--- src/rtl/cfa_pass_sequencer.sv ---
// Multi-pass raster sequencer for the CFA demosaic datapath: issues read addresses and
// Bayer phase per pass, and emits latency-aligned per-channel write strobes.
module cfa_pass_sequencer #(
  parameter int ROW_W      = 11,
  parameter int COL_W      = 11,
  parameter int ADDR_W     = 17,
  parameter int NUM_PASSES = 3,
  parameter int NUM_CH     = 3,
  parameter int PIPE_LAT   = 3
) (
  input  logic                         clk,
  input  logic                         rst,
  input  logic                         start,
  input  logic                         abort,
  input  logic                         stall,
  input  logic [ROW_W-1:0]             row_max,
  input  logic [COL_W-1:0]             col_max,
  input  logic [1:0]                   pattern_sel,
  input  logic [NUM_PASSES*3*NUM_CH-1:0] wen_mask,
  output logic [ADDR_W-1:0]            rd_addr,
  output logic                         rd_valid,
  output logic [ROW_W-1:0]             row,
  output logic [COL_W-1:0]             col,
  output logic [1:0]                   bayer_sym,
  output logic [1:0]                   pass_idx,
  output logic                         pass_start,
  output logic [ADDR_W-1:0]            wr_addr,
  output logic [1:0]                   wr_sym,
  output logic [NUM_CH-1:0]            wr_en,
  output logic                         busy,
  output logic                         done
);

  // state  | meaning
  // S_IDLE | waiting for start, outputs inactive
  // S_SCAN | issuing one pixel per unstalled cycle
  // S_DRAIN| no issue, waiting for the delay pipeline to empty
  typedef enum logic [1:0] {S_IDLE, S_SCAN, S_DRAIN} state_t;

  localparam int MASK_W = NUM_PASSES * 3 * NUM_CH;
  localparam logic [1:0] LAST_PASS = 2'(NUM_PASSES - 1);

  state_t              state_q, state_d;
  logic [ROW_W-1:0]    row_q, row_d, row_max_q, row_max_d;
  logic [COL_W-1:0]    col_q, col_d, col_max_q, col_max_d;
  logic [ADDR_W-1:0]   rd_addr_q, rd_addr_d;
  logic [1:0]          pass_q, pass_d, pat_q, pat_d;
  logic [MASK_W-1:0]   mask_q, mask_d;
  logic                done_q, done_d;

  logic                pv_q [PIPE_LAT];
  logic                pv_d [PIPE_LAT];
  logic [ADDR_W-1:0]   pa_q [PIPE_LAT];
  logic [ADDR_W-1:0]   pa_d [PIPE_LAT];
  logic [1:0]          ps_q [PIPE_LAT];
  logic [1:0]          ps_d [PIPE_LAT];
  logic [1:0]          pp_q [PIPE_LAT];
  logic [1:0]          pp_d [PIPE_LAT];

  logic                issue, last_pix, drain_empty;
  logic [1:0]          sym_cur;
  logic [NUM_CH-1:0]   sel_mask;

  // Abort wins over issue so an aborted cycle never launches a read it cannot complete.
  assign issue    = (state_q == S_SCAN) && !stall && !abort;
  assign last_pix = (row_q == row_max_q) && (col_q == col_max_q);

  // pattern_sel encodes the red site as {row parity, col parity}; green sits on the
  // opposite diagonal parity, blue shares red's diagonal.
  always_comb begin
    sym_cur = 2'b01;
    if ((row_q[0] ^ col_q[0]) == (pat_q[1] ^ pat_q[0])) begin
      sym_cur = (row_q[0] == pat_q[1]) ? 2'b10 : 2'b11;
    end
  end

  // The tail may still hold data: it leaves on this cycle's shift.
  always_comb begin
    drain_empty = 1'b1;
    for (int i = 0; i < PIPE_LAT - 1; i++) begin
      if (pv_q[i]) drain_empty = 1'b0;
    end
  end

  always_comb begin
    state_d   = state_q;
    row_d     = row_q;
    col_d     = col_q;
    rd_addr_d = rd_addr_q;
    pass_d    = pass_q;
    row_max_d = row_max_q;
    col_max_d = col_max_q;
    pat_d     = pat_q;
    mask_d    = mask_q;
    done_d    = 1'b0;
    pv_d      = pv_q;
    pa_d      = pa_q;
    ps_d      = ps_q;
    pp_d      = pp_q;

    if (abort) begin
      state_d   = S_IDLE;
      row_d     = '0;
      col_d     = '0;
      rd_addr_d = '0;
      pass_d    = '0;
      for (int i = 0; i < PIPE_LAT; i++) pv_d[i] = 1'b0;
    end else begin
      if (!stall) begin
        pv_d[0] = issue;
        pa_d[0] = rd_addr_q;
        ps_d[0] = sym_cur;
        pp_d[0] = pass_q;
        for (int i = 1; i < PIPE_LAT; i++) begin
          pv_d[i] = pv_q[i-1];
          pa_d[i] = pa_q[i-1];
          ps_d[i] = ps_q[i-1];
          pp_d[i] = pp_q[i-1];
        end
      end

      case (state_q)
        S_IDLE: begin
          if (start) begin
            state_d   = S_SCAN;
            row_d     = '0;
            col_d     = '0;
            rd_addr_d = '0;
            pass_d    = '0;
            row_max_d = row_max;
            col_max_d = col_max;
            pat_d     = pattern_sel;
            mask_d    = wen_mask;
          end
        end
        S_SCAN: begin
          if (!stall) begin
            rd_addr_d = rd_addr_q + ADDR_W'(1);
            if (col_q == col_max_q) begin
              col_d = '0;
              row_d = row_q + ROW_W'(1);
            end else begin
              col_d = col_q + COL_W'(1);
            end
            if (last_pix) begin
              state_d   = S_DRAIN;
              row_d     = '0;
              col_d     = '0;
              rd_addr_d = '0;
            end
          end
        end
        S_DRAIN: begin
          if (!stall && drain_empty) begin
            if (pass_q != LAST_PASS) begin
              pass_d  = pass_q + 2'd1;
              state_d = S_SCAN;
            end else begin
              pass_d  = '0;
              state_d = S_IDLE;
              done_d  = 1'b1;
            end
          end
        end
        default: state_d = S_IDLE;
      endcase
    end
  end

  always_ff @(posedge clk) begin
    if (rst) begin
      state_q   <= S_IDLE;
      row_q     <= '0;
      col_q     <= '0;
      rd_addr_q <= '0;
      pass_q    <= '0;
      row_max_q <= '0;
      col_max_q <= '0;
      pat_q     <= '0;
      mask_q    <= '0;
      done_q    <= 1'b0;
      for (int i = 0; i < PIPE_LAT; i++) begin
        pv_q[i] <= 1'b0;
        pa_q[i] <= '0;
        ps_q[i] <= '0;
        pp_q[i] <= '0;
      end
    end else begin
      state_q   <= state_d;
      row_q     <= row_d;
      col_q     <= col_d;
      rd_addr_q <= rd_addr_d;
      pass_q    <= pass_d;
      row_max_q <= row_max_d;
      col_max_q <= col_max_d;
      pat_q     <= pat_d;
      mask_q    <= mask_d;
      done_q    <= done_d;
      pv_q      <= pv_d;
      pa_q      <= pa_d;
      ps_q      <= ps_d;
      pp_q      <= pp_d;
    end
  end

  always_comb begin
    sel_mask = '0;
    for (int p = 0; p < NUM_PASSES; p++) begin
      for (int s = 1; s <= 3; s++) begin
        if (pp_q[PIPE_LAT-1] == 2'(p) && ps_q[PIPE_LAT-1] == 2'(s)) begin
          sel_mask = mask_q[(p*3 + s - 1)*NUM_CH +: NUM_CH];
        end
      end
    end
    wr_en = (pv_q[PIPE_LAT-1] && !stall) ? sel_mask : '0;
  end

  assign rd_valid   = issue;
  assign rd_addr    = rd_addr_q;
  assign row        = row_q;
  assign col        = col_q;
  assign bayer_sym  = (state_q == S_SCAN) ? sym_cur : 2'b00;
  assign pass_idx   = pass_q;
  assign pass_start = issue && (row_q == '0) && (col_q == '0);
  assign wr_addr    = pa_q[PIPE_LAT-1];
  assign wr_sym     = ps_q[PIPE_LAT-1];
  assign busy       = (state_q != S_IDLE);
  assign done       = done_q;

endmodule

--- config.mk ---
export PLATFORM = asap7
export DESIGN_NAME = cfa_pass_sequencer
export DESIGN_NICKNAME = d
export VERILOG_FILES = /design/src/rtl/cfa_pass_sequencer.sv
export SDC_FILE = /design/constraint.sdc
export NUM_CORES = 1
export LEC_CHECK = 0
export BUFFER_PORTS_ARGS = -buffer_cell BUFx2_ASAP7_75t_R
export CORE_UTILIZATION = 30
export CORNER = TC
export CTS_CLUSTER_DIAMETER = 30
export DETAILED_ROUTE_END_ITERATION = 7
export PLACE_DENSITY = 0.45
export SLEW_MARGIN = 15
export SYNTH_ARGS = -nofsm -noshare
export SYNTH_HDL_FRONTEND = slang
export SYNTH_SLANG_ARGS = --single-unit
--- constraint.sdc ---
# times in ps, capacitances in fF
create_clock -name clk -period 690 [get_ports clk]
set_clock_uncertainty 15 [all_clocks]
set_input_delay 34.5 -clock clk [delete_from_list [all_inputs] [get_ports clk]]
set_output_delay 34.5 -clock clk [all_outputs]
set_load 3 [all_outputs]
[After elaboration in Yosys (flattened, before gate mapping)]
Index checks and enable logic that the tools add are counted.
Operators by class
  $add $sub $neg: 4
  equal/unequal tests: 17
  muxes and demuxes: 39
  bitwise logic cells: 6
  reduce and logical (&&, ||, !) cells: 33
Operators with widths (number)
  11-bit 2-to-1 mux: 7
  17-bit 2-to-1 mux: 3
  11-bit one-hot mux with 2 select lines: 2
  17-bit one-hot mux with 2 select lines: 1
  3-bit 2-to-1 mux: 10
  11-bit by 1-bit adder with 11-bit output, second input constant: 2
  11-bit equality test: 2
  11-bit logical NOT: 2
  2-bit 2-to-1 mux: 9
  17-bit by 1-bit adder with 17-bit output, second input constant: 1
  1-bit logical AND: 16
  2-bit != test, second input constant: 5
  3-bit AND reduction: 3
  2-bit equality test, second input constant: 4
  4-bit AND reduction: 2
  2-bit by 1-bit equality test with 1-bit output, second input constant: 3
  2-bit one-hot mux with 3 select lines: 1
  2-bit nonzero test: 3
  1-bit 2-to-1 mux: 5
  2-bit logical NOT: 2
  1-bit inverter: 4
  2-bit one-hot mux with 2 select lines: 1
  4-bit OR reduction: 1
  3-bit by 2-bit != test with 1-bit output, second input constant: 1
  other kinds (6): 9
Storage, ports and cells
  bits in registers: 161
  bits of input ports: 56
  logic and storage cells: 121

[Logic depth before layout (Yosys ltp)]
Gate-level depths: netlist of run 1.
  depth after elaboration: 12
  mapped depth: 9

[Least setup slack after synthesis of run 1]
No wires, ideal clock.
  path kind: reg-to-reg
  start point: reg state_q[0]
  end point: reg rd_addr_q[12] (netlist: rd_addr[12])
  arrival: 288.6 ps
  data required time: 654.7 ps
  path slack: 366.1 ps
  cell stages (with the launch flop): 9
  buffers on the path: 2
  clock period less this slack: 323.9 ps
  cell sequence: DFFHQNx1 BUFx6f OR2x2 AO21x1 BUFx3 OR4x1 OR5x1 NAND2x1 AND3x1
On the way
  cells in the longest elaborated chain, start to end: 3
  elaborated cells on any way between the ends: 7
RTL lines
  start, declared: RTL line 43  | state_t state_q, state_d;
  start signal, assigned: RTL line 189  | state_q <= state_d;
  2-bit by 1-bit equality test with 1-bit output or 2-bit logical NOT (tied branches): RTL line 122  | case (state_q)
  2-bit != test (no source line) or 2-bit nonzero test (tied branches)
  3-bit AND reduction (no source line)
  end signal, assigned: RTL line 192  | rd_addr_q <= rd_addr_d;
  end, declared: RTL line 46  | logic [ADDR_W-1:0] rd_addr_q, rd_addr_d;
Several ways; a longest one is shown, not always the timed one.
A chain may end at the register's enable or synchronous reset.

[Worst setup path after layout of run 1]
  start point: reg state_q[0]
  end point: reg mask_q[16]
On the way
  cells in the longest elaborated chain, start to end: 2
RTL lines
  2-bit logical NOT: RTL line 122
  3-bit AND reduction (no source line)
  end signal, assigned: RTL line 197  | mask_q <= mask_d;
  end, declared: RTL line 48  | logic [MASK_W-1:0] mask_q, mask_d;
No other way between the ends.

==> results of run 1 <==
[logic make-up (layout without fill, tap and decap cells)]
kind of cell / Yosys count / after routing
AOI/OAI and AO/OA: 178 / 178
DFF: 161 / 161
xor gates and xnor gates: 39 / 39
buffers and inverters: 160 / 412
and+or+nand+nor: 262 / 262
[registers in the layout, indices dropped and copies added (netlist names), 11 cells and up]
name / cells
col: 11
col_max_q: 11
mask_q: 27
pa_q: 34
rd_addr: 17
row: 11
row_max_q: 11
wr_addr: 17
[power by group through the flow]
stage          Combinational [mW]  Clock, mW  Sequential (mW)
3_5_place_dp               0.0771          0            0.317
3_3_place_gp               0.0771          0            0.317
6_report                   0.0948      0.286            0.308
4_1_cts                    0.0950      0.290            0.308
2_1_floorplan              0.0688          0            0.314
5_1_grt                     0.100      0.298            0.308
[area by class of cell]
class / count / area share [%]
Clock buffer: 23 / 4.10
Sequential cell: 161 / 35.4
Clock inverter: 8 / 0.505
Multi-Input combinational cell: 479 / 37.9
Timing Repair Buffer: 290 / 16.1
Tap cell: 138 / 3.03
Inverter: 91 / 3.01
[repair_timing]
| item | CTS | global route |
|---|---|---|
| endpoints found under the hold margin | 62 | 0 |
| endpoints found under the setup margin | 0 | 0 |
| hold buffers | 162 | 0 |
[through the flow]
step                      area [um^2]  hold WS [ps]
after floorplan                   106          33.7
after global placement            115          35.6
after detailed placement          115          35.9
after CTS                         133          6.79
after global routing              133          8.31
final                             133          12.2
[worst max-delay path, stage by stage, from the launching register on]
cell and delay [ps]:
DFFHQNx1 79, OR2x2 36, AO21x1 82, OR3x1 40, BUFx6f 60, NAND2x1 18, OA211x2 42, BUFx2 22
[layout by cell type (no fill, tap or decap), drive strengths merged]
cell    netlist  routed
OR2          15      15
XNOR2        17      17
OR3          28      28
AO221         2       2
DFFHQN      161     161
AO32          1       1
OA31          1       1
OA21          5       5
AOI21         5       5
AOI221        3       3
NAND2       134     134
NOR2         10      10
AND2         25      25
XOR2         22      22
OA22          4       4
OR4          12      12
AO21         24      24
AND3         23      23
OAI21        12      12
INV          91      99
OA211       121     121
BUF          69     313
AND5          5       5
OR5           6       6
AND4          4       4
[path summary, 6_finish.rpt]
check / from / to / slack, ps / depth (start not counted)
setup / recovery: state_q[0]$_SDFFE_PP0P_ / mask_q[16]$_SDFFE_PP0P_ / 251 / 7
hold / removal: rst / col[2]$_SDFFE_PP0P_ / 12 / 4
setup reg to reg: state_q[0]$_SDFFE_PP0P_ / mask_q[16]$_SDFFE_PP0P_ / 251 / 7
hold reg to reg: pass_idx[0]$_SDFFE_PP0P_ / done$_SDFF_PP0_ / 51 / 1
[per-layer routing]
metal | share of wire, % | wire length (um) | global-route usage [%]
M7 | 0 | 0 | 0
M6 | 0 | 0 | 0
M5 | 3.8 | 90 | 2.30
M4 | 5.1 | 121 | 2.15
M3 | 45 | 1060 | 12.4
M2 | 46 | 1090 | 15.9
==> metrics.yaml, run 1 <==
diodes: 0
post-route-min-period_ps: 439
io_pins: 125
hold_class: "input pin to flip-flop"
synth.most_common_cell: "DFFHQNx1"
critPathKind: "flip-flop to flip-flop"
grt_pass1_wl_mm: 3.69
rsz0062_at_grt: "no"
power_density_mw_per_mm2: 5190
synth.distinct_cells: 29
placed_cells: 997
drt_pre_antenna_iters: 4
drtAntennaViolNets: 0
finalCritPeriodShare_pct: 63.6
cts_buffers: 17
synth_compound_area_share_pct: 19.3
synthAdderAreaFrac_pct: 0
cap_violations: 0
drt_iter0_markers: 235
cts_tree: "built"
clk_path_buf_depth: 2
synth_ff_type: "DFFHQNx1"
avgViaCountPerCell: 6.45
dp_slack_ps: 278
rows: 69
fin_util_pct: 37.9
core-area_um2: 350
vias: 7681
pwr-share-clk_pct: 41.5
slew_headroom_pct: 27.2
power.internal_uw: 522
root_buffer: "BUFx4"
ys_top_cells_by_count: "161 x DFFHQNx1, 134 x NAND2x1, 121 x OA211x2, 91 x INVx1, 62 x BUFx2"
syn-cell-area_um2: 106
fin_cells: 1190
h-tree-depth: 4
track_usage_pct: 6.67
async_flop_share_pct: 0
p_seq_share_pct: 44.7
drive_above_1_share_pct: 50.5
power_uw: 688
regArea_um2: 46.9
setup_ws_ps: 251
overflow: 0
fp.dieW_um: 20.8
synth_comb_area_leader: "simple AND/OR/NAND/NOR gates"
gp_congestion: 0.531
cp-end-kind: "flip-flop"
final_nets: 1096
switching_share_pct: 24.1
clkLatencyLatePin_ps: 87
worst_setup_path_start_kind: "flip-flop"
fin_setup_tns_ps: 0
grt_pass1_vias: 7296
cts_setup_buffers: 0
cp.arrival_ps: 504
cts-resized-gates: 0
synth_xor_xnor_area_share_pct: 5.90
vdd_drop_max_mv: 1.55
drc: 0
cp.required_ps: 755
synth_top_area_cell: "DFFHQNx1"
ys_seq_elements: 161
power_leakage_nw: 123
yosysWarnings: 1
finalHoldViolations: 0
yosys.area_share.simple_pct: 22.1
status: "complete, no violations"
setup_viol_count_final: 0
clk_pin_slew_ps: 17
synthCells: 800
area_growth_syn_to_layout_pct: 24.6
dp_hpwl_mm: 1.60
ys_top_cells_by_area: "DFFHQNx1 44%, OA211x2 13%, NAND2x1 11%"
start_util_pct: 30.4
power_switching_uw: 166
fmax_mhz: 2280
nFillCells: 1836
io_buffers: 124
pwr-share-comb_pct: 13.8
wl_per_cell_um: 1.98
syn_nets: 856
slew_violations: 0
fp.dieArea_um2: 434
die_h_um: 20.8
path_max_fanout: 102
synth.avg_cell_area_um2: 0.133
drt_wl_total_mm: 2.36
ys_seq_area_share_pct: 44.1
grt_max_degree: 103
multiInputGateArea_um2: 50.3
yosysTopAreaCellShare_pct: 44.1
cts_sinks: 161
timing_worst_slew_pin_value_ps: 233
Power figures use the tool's default switching activity.
==> inputs of run 2 (changes only) <==
--- a/config.mk
+++ b/config.mk
@@ -10,7 +10,7 @@
 export CORNER = TC
 export CTS_CLUSTER_DIAMETER = 30
 export DETAILED_ROUTE_END_ITERATION = 7
-export PLACE_DENSITY = 0.45
+export PLACE_DENSITY = 0.47
 export SLEW_MARGIN = 15
 export SYNTH_ARGS = -nofsm -noshare
 export SYNTH_HDL_FRONTEND = slang
==> constraint.sdc (replaced) <==
# times in ps, capacitances in fF
create_clock -name clk -period 389 [get_ports clk]
set_clock_uncertainty 15 [all_clocks]
set_input_delay 19.45 -clock clk [delete_from_list [all_inputs] [get_ports clk]]
set_output_delay 19.45 -clock clk [all_outputs]
set_load 3 [all_outputs]
==> run 2 against run 1 <==
- non-clock buffer count up 82
- sequential power grew 77%
- critical path depth up 2
- fmax grew 17%
- setup slack lost 240 ps
- worst hold slack got worse by 8.8 ps
- clock power increased by 77%
- sequential share of layout area decreased by 2.0 points
- global-route usage grew 0.19 points
- critical endpoint is now mask_q[21]$_SDFFE_PP0P_
==> metrics.yaml, run 2 (synthesis gave the netlist of run 1 again) <==
cp_top_family: "buffers and inverters"
cp.arrival_ps: 432
placed_cell_area_um2: 117
io_buffers: 124
path_max_fanout: 41
power_switching_uw: 303
drtAntennaViolNets: 0
timing_worst_slew_pin_value_ps: 175
largest_register_ffs: 34
fin_cells: 1272
worst-path-stages: 9
vias: 8068
root_buffer: "BUFx4"
hold_depth: 5
power_density_mw_per_mm2: 8820
cp-end-kind: "flip-flop"
status: "complete, no violations"
drive_above_1_share_pct: 55.5
final_cell_mix: "338 x BUFx2, 159 x DFFHQNx1, 125 x NAND2x1"
wl_per_cell_um: 1.94
core-area_um2: 350
fin_hold_ws_ps: 3.42
cts_sinks: 161
path_cells: "BUFx3 > OR2x2 > AO21x2 > BUFx6f > OR3x2 > BUFx24 > NAND2x2 > OA211x2 > BUFx2"
rows: 69
final_nets: 1178
cts_tree: "built"
start_util_pct: 30.4
finalHoldViolations: 0
nFillCells: 1730
cts_buffers: 17
drt_pre_antenna_iters: 3
top_regs: "pa_q: 34 flops, mask_q: 27 flops"
placed_cells: 1015
clk_pin_slew_ps: 16
drc: 0
area_growth_syn_to_layout_pct: 32.1
worst_setup_path_start_kind: "flip-flop"
vdd_drop_max_mv: 3.14
power.internal_uw: 937
io_pins: 125
pwr-share-comb_pct: 15.3
critPathKind: "flip-flop to flip-flop"
fmax_mhz: 2670
fin_setup_tns_ps: 0
grt_pass1_vias: 7668
design_area_um2: 141
switching_share_pct: 24.4
finalCritPeriodShare_pct: 96.4
setup_ws_ps: 14.1
post-route-min-period_ps: 375
drt_wl_total_mm: 2.46
cap_violations: 0
slew_violations: 0
rsz0062_at_grt: "no"
top_register: "pa_q"
final_common_cell: "BUFx2"
track_usage_pct: 6.86
pwr-share-clk_pct: 40.7
diodes: 0
critPathMaxStageDelay_ps: 57
hold_class: "input pin to flip-flop"
fp.dieArea_um2: 434
gp_congestion: 0.530
avgViaCountPerCell: 6.34
slew_headroom_pct: 45.5
power_mw: 1.24
setup_viol_count_final: 0
drt_iter0_markers: 225
grt_pass1_wl_mm: 3.81
fp.dieW_um: 20.8
die_h_um: 20.8
overflow: 0
crit_buf_inv: 4
dp_hpwl_mm: 1.65
h-tree-depth: 4
power_leakage_nw: 134
slowest_stage: "DFFHQNx1"
clk_path_buf_depth: 2
clkLatencyLatePin_ps: 87
p_seq_share_pct: 44.0
dp_slack_ps: 39.1
cp.required_ps: 446
rr_worst_depth: 9
grt_max_degree: 83
fin_util_pct: 40.2
run 2: path summary, 6_finish.rpt:
| path | endpoint | startpoint | slack, ps |
|---|---|---|---|
| worst max-delay path | mask_q[21]$_SDFFE_PP0P_ | state_q[0]$_SDFFE_PP0P_ | 14 |
| worst min-delay path | rd_addr[15]$_SDFFE_PP0P_ | abort | 3 |
| worst max register to register | mask_q[21]$_SDFFE_PP0P_ | state_q[0]$_SDFFE_PP0P_ | 14 |
| worst min register to register | done$_SDFF_PP0_ | pass_idx[0]$_SDFFE_PP0P_ | 53 |
run 2: cell type report:
type | count | area [um^2] | share of cell area [%]
multi-input cells | 479 | 51.1 | 36.4
flip-flops and latches | 161 | 47.0 | 33.4
repair buffers | 372 | 28.4 | 20.2
clock buffers | 24 | 5.41 | 3.85
well taps | 138 | 4.02 | 2.86
inverters | 91 | 4.01 | 2.85
clock inverters | 7 | 0.642 | 0.456
run 2: power groups by stage:
stage	clock [mW]	combinational (mW)	sequential (mW)
2_1_floorplan	0	0.122	0.557
3_3_place_gp	0	0.139	0.562
3_5_place_dp	0	0.140	0.561
4_1_cts	0.510	0.181	0.545
5_1_grt	0.526	0.200	0.545
6_report	0.505	0.190	0.545
run 2: what timing repair did:
| action | CTS | global route |
|---|---|---|
| pin swaps | 0 | 8 |
| hold buffers | 211 | 4 |
| gates resized for setup | 4 | 19 |
| cloned | 0 | 1 |
| setup buffers | 5 | 6 |
| endpoints found under the setup margin | 4 | 40 |
| hold endpoints to repair | 65 | 4 |
run 2: tightest hold or removal path, delay by kind of cell:
kind | cells | cell delay (ps)
buffers and inverters | 3 | 62
and+or+nand+nor | 1 | 24
AOI/OAI and AO/OA | 1 | 10
run 2: metal layers:
metal | wire (um) | global-route usage [%]
M2 | 1090 | 16.1
M5 | 81 | 2.06
M6 | 0 | 0
M7 | 0 | 0
M3 | 1170 | 13.3
M4 | 127 | 2.09
==> inputs of run 3 (changes only) <==
--- a/config.mk
+++ b/config.mk
@@ -10,7 +10,7 @@
 export CORNER = TC
 export CTS_CLUSTER_DIAMETER = 30
 export DETAILED_ROUTE_END_ITERATION = 7
-export PLACE_DENSITY = 0.47
+export PLACE_DENSITY = 0.45
 export SLEW_MARGIN = 15
 export SYNTH_ARGS = -nofsm -noshare
 export SYNTH_HDL_FRONTEND = slang
==> constraint.sdc (replaced) <==
# times in ps, capacitances in fF
create_clock -name clk -period 470 [get_ports clk]
set_clock_uncertainty 15 [all_clocks]
set_input_delay 23.5 -clock clk [delete_from_list [all_inputs] [get_ports clk]]
set_output_delay 23.5 -clock clk [all_outputs]
set_load 3 [all_outputs]
==> run 3 against run 2 <==
- clock power is 12% lower
- critical path depth decreased by 2
- wire length down 2.2%
- core utilization is 1.4 points lower
- die area stayed put
- global-route usage decreased by 0.063 points
- worst hold slack gained 1.7 ps
- combinational power shrank 24%
- non-clock buffer count is 48 lower
- count of clock-buffer cells in the layout rose by 2
- via count is 3.3% lower
- largest cell class unchanged
==> metrics.yaml, run 3 (synthesis gave the netlist of run 1 again) <==
drc: 0
setup_ws_ps: 48.4
critPathMaxStageDelay_ps: 102
fp.dieW_um: 20.8
power_density_mw_per_mm2: 7650
rows: 69
hold_class: "input pin to flip-flop"
largest_register_ffs: 34
cts_sinks: 161
avgViaCountPerCell: 6.37
overflow: 0
nFillCells: 1779
rsz0062_at_grt: "no"
status: "complete, no violations"
drt_wl_total_mm: 2.41
finalCritPeriodShare_pct: 89.7
finalHoldViolations: 0
slew_headroom_pct: 46.2
cp.arrival_ps: 383
clk_pin_slew_ps: 16
gp_congestion: 0.536
final_cell_mix: "314 x BUFx2, 161 x DFFHQNx1, 134 x NAND2x1"
cap_violations: 0
placed_cells: 1004
drive_above_1_share_pct: 52.1
fin_cells: 1225
drt_pre_antenna_iters: 3
grt_pass1_wl_mm: 3.74
dp_slack_ps: 101
io_pins: 125
power_leakage_nw: 127
die_h_um: 20.8
power.internal_uw: 795
final_common_cell: "BUFx2"
clk_path_buf_depth: 2
design_area_um2: 136
slew_violations: 0
grt_max_degree: 115
path_cells: "INVx1 > NAND2x1 > OA22x2 > AO221x1 > AO21x1 > AOI221x1 > BUFx2"
cp-end-kind: "primary output"
path_max_fanout: 15
diodes: 0
track_usage_pct: 6.79
vdd_drop_max_mv: 2.89
io_buffers: 124
post-route-min-period_ps: 422
worst_setup_path_start_kind: "flip-flop"
fin_setup_tns_ps: 0
slowest_stage: "DFFHQNx1"
placed_cell_area_um2: 116
final_nets: 1130
core-area_um2: 350
setup_viol_count_final: 0
critPathKind: "flip-flop to primary output"
pwr-share-comb_pct: 13.9
area_growth_syn_to_layout_pct: 27.6
timing_worst_slew_pin_value_ps: 172
grt_pass1_vias: 7466
cts_buffers: 17
root_buffer: "BUFx4"
cts_tree: "built"
drt_iter0_markers: 190
top_regs: "pa_q: 34 flops, mask_q: 27 flops"
clkLatencyLatePin_ps: 87
pwr-share-clk_pct: 42.7
wl_per_cell_um: 1.97
fmax_mhz: 2370
fp.dieArea_um2: 434
p_seq_share_pct: 43.4
h-tree-depth: 4
vias: 7804
cp.required_ps: 432
top_register: "pa_q"
switching_share_pct: 23.4
start_util_pct: 30.4
power_switching_uw: 243
dp_hpwl_mm: 1.63
cts_setup_buffers: 0
cts-resized-gates: 0
drtAntennaViolNets: 0
==> run 3: changes by cell type in the layout (fill, tap and decap cells not counted), sizes merged <==
cell | previous run | this run
INV | 98 | 97
BUF | 396 | 350
==> run 3: final timing paths <==
check | from | cells past startpoint | to | slack, ps
worst min-delay path | wen_mask[13] | 5 | mask_q[13]$_SDFFE_PP0P_ | 5
worst max register to register | state_q[0]$_SDFFE_PP0P_ | 7 | mask_q[24]$_SDFFE_PP0P_ | 94
worst min register to register | pv_q[0]$_SDFFE_PP0N_ | 2 | pv_q[0]$_SDFFE_PP0N_ | 53
worst max-delay path | wr_sym[1]$_SDFFE_PP0P_ | 7 | wr_en[0] | 48
==> run 3: repair_timing <==
action,CTS,global route
endpoints found under the setup margin,0,0
hold endpoints to repair,65,8
hold buffers,181,8
==> run 3: worst max-delay path, delay by kind of cell, from the launching register on <==
family	cells	cell delay (ps)
flops	1	102
simple gates	1	30
compound gates	4	91
buf+inv	2	71
==> run 3: final cells by class <==
| type | count | area, um^2 | share of cell area (%) |
|---|---|---|---|
| multi-input combinational | 479 | 50.3 | 37.0 |
| sequential | 161 | 46.9 | 34.6 |
| timing repair buffer | 324 | 24.0 | 17.7 |
| clock buffer | 26 | 6.07 | 4.46 |
| tap | 138 | 4.02 | 2.96 |
| inverter | 91 | 3.99 | 2.94 |
| clock inverter | 6 | 0.525 | 0.386 |
==> run 3: routing by layer <==
metal / wire length [um] / track usage, %
M2: 1070 / 16.2
M3: 1100 / 12.7
M4: 136 / 2.11
M5: 96 / 2.26
M6: 0 / 0
M7: 0 / 0
==> run 3: power groups by stage <==
stage	registers [mW]	logic (mW)	clock network [mW]
finish	0.451	0.144	0.444
global route	0.452	0.152	0.463
CTS	0.452	0.143	0.452
detailed placement	0.465	0.114	0
global placement	0.465	0.114	0
floorplan	0.461	0.101	0
==> run 3: per-stage QoR <==
step                utilization (%)  hold WS (ps)  total power [mW]
detailed placement             33.0          35.9             0.579
global placement               33.0          35.5             0.579
finish                         38.8          5.12              1.04
floorplan                         -          22.7             0.562
global route                   38.8         0.251              1.07
CTS                            38.6        0.0896              1.05
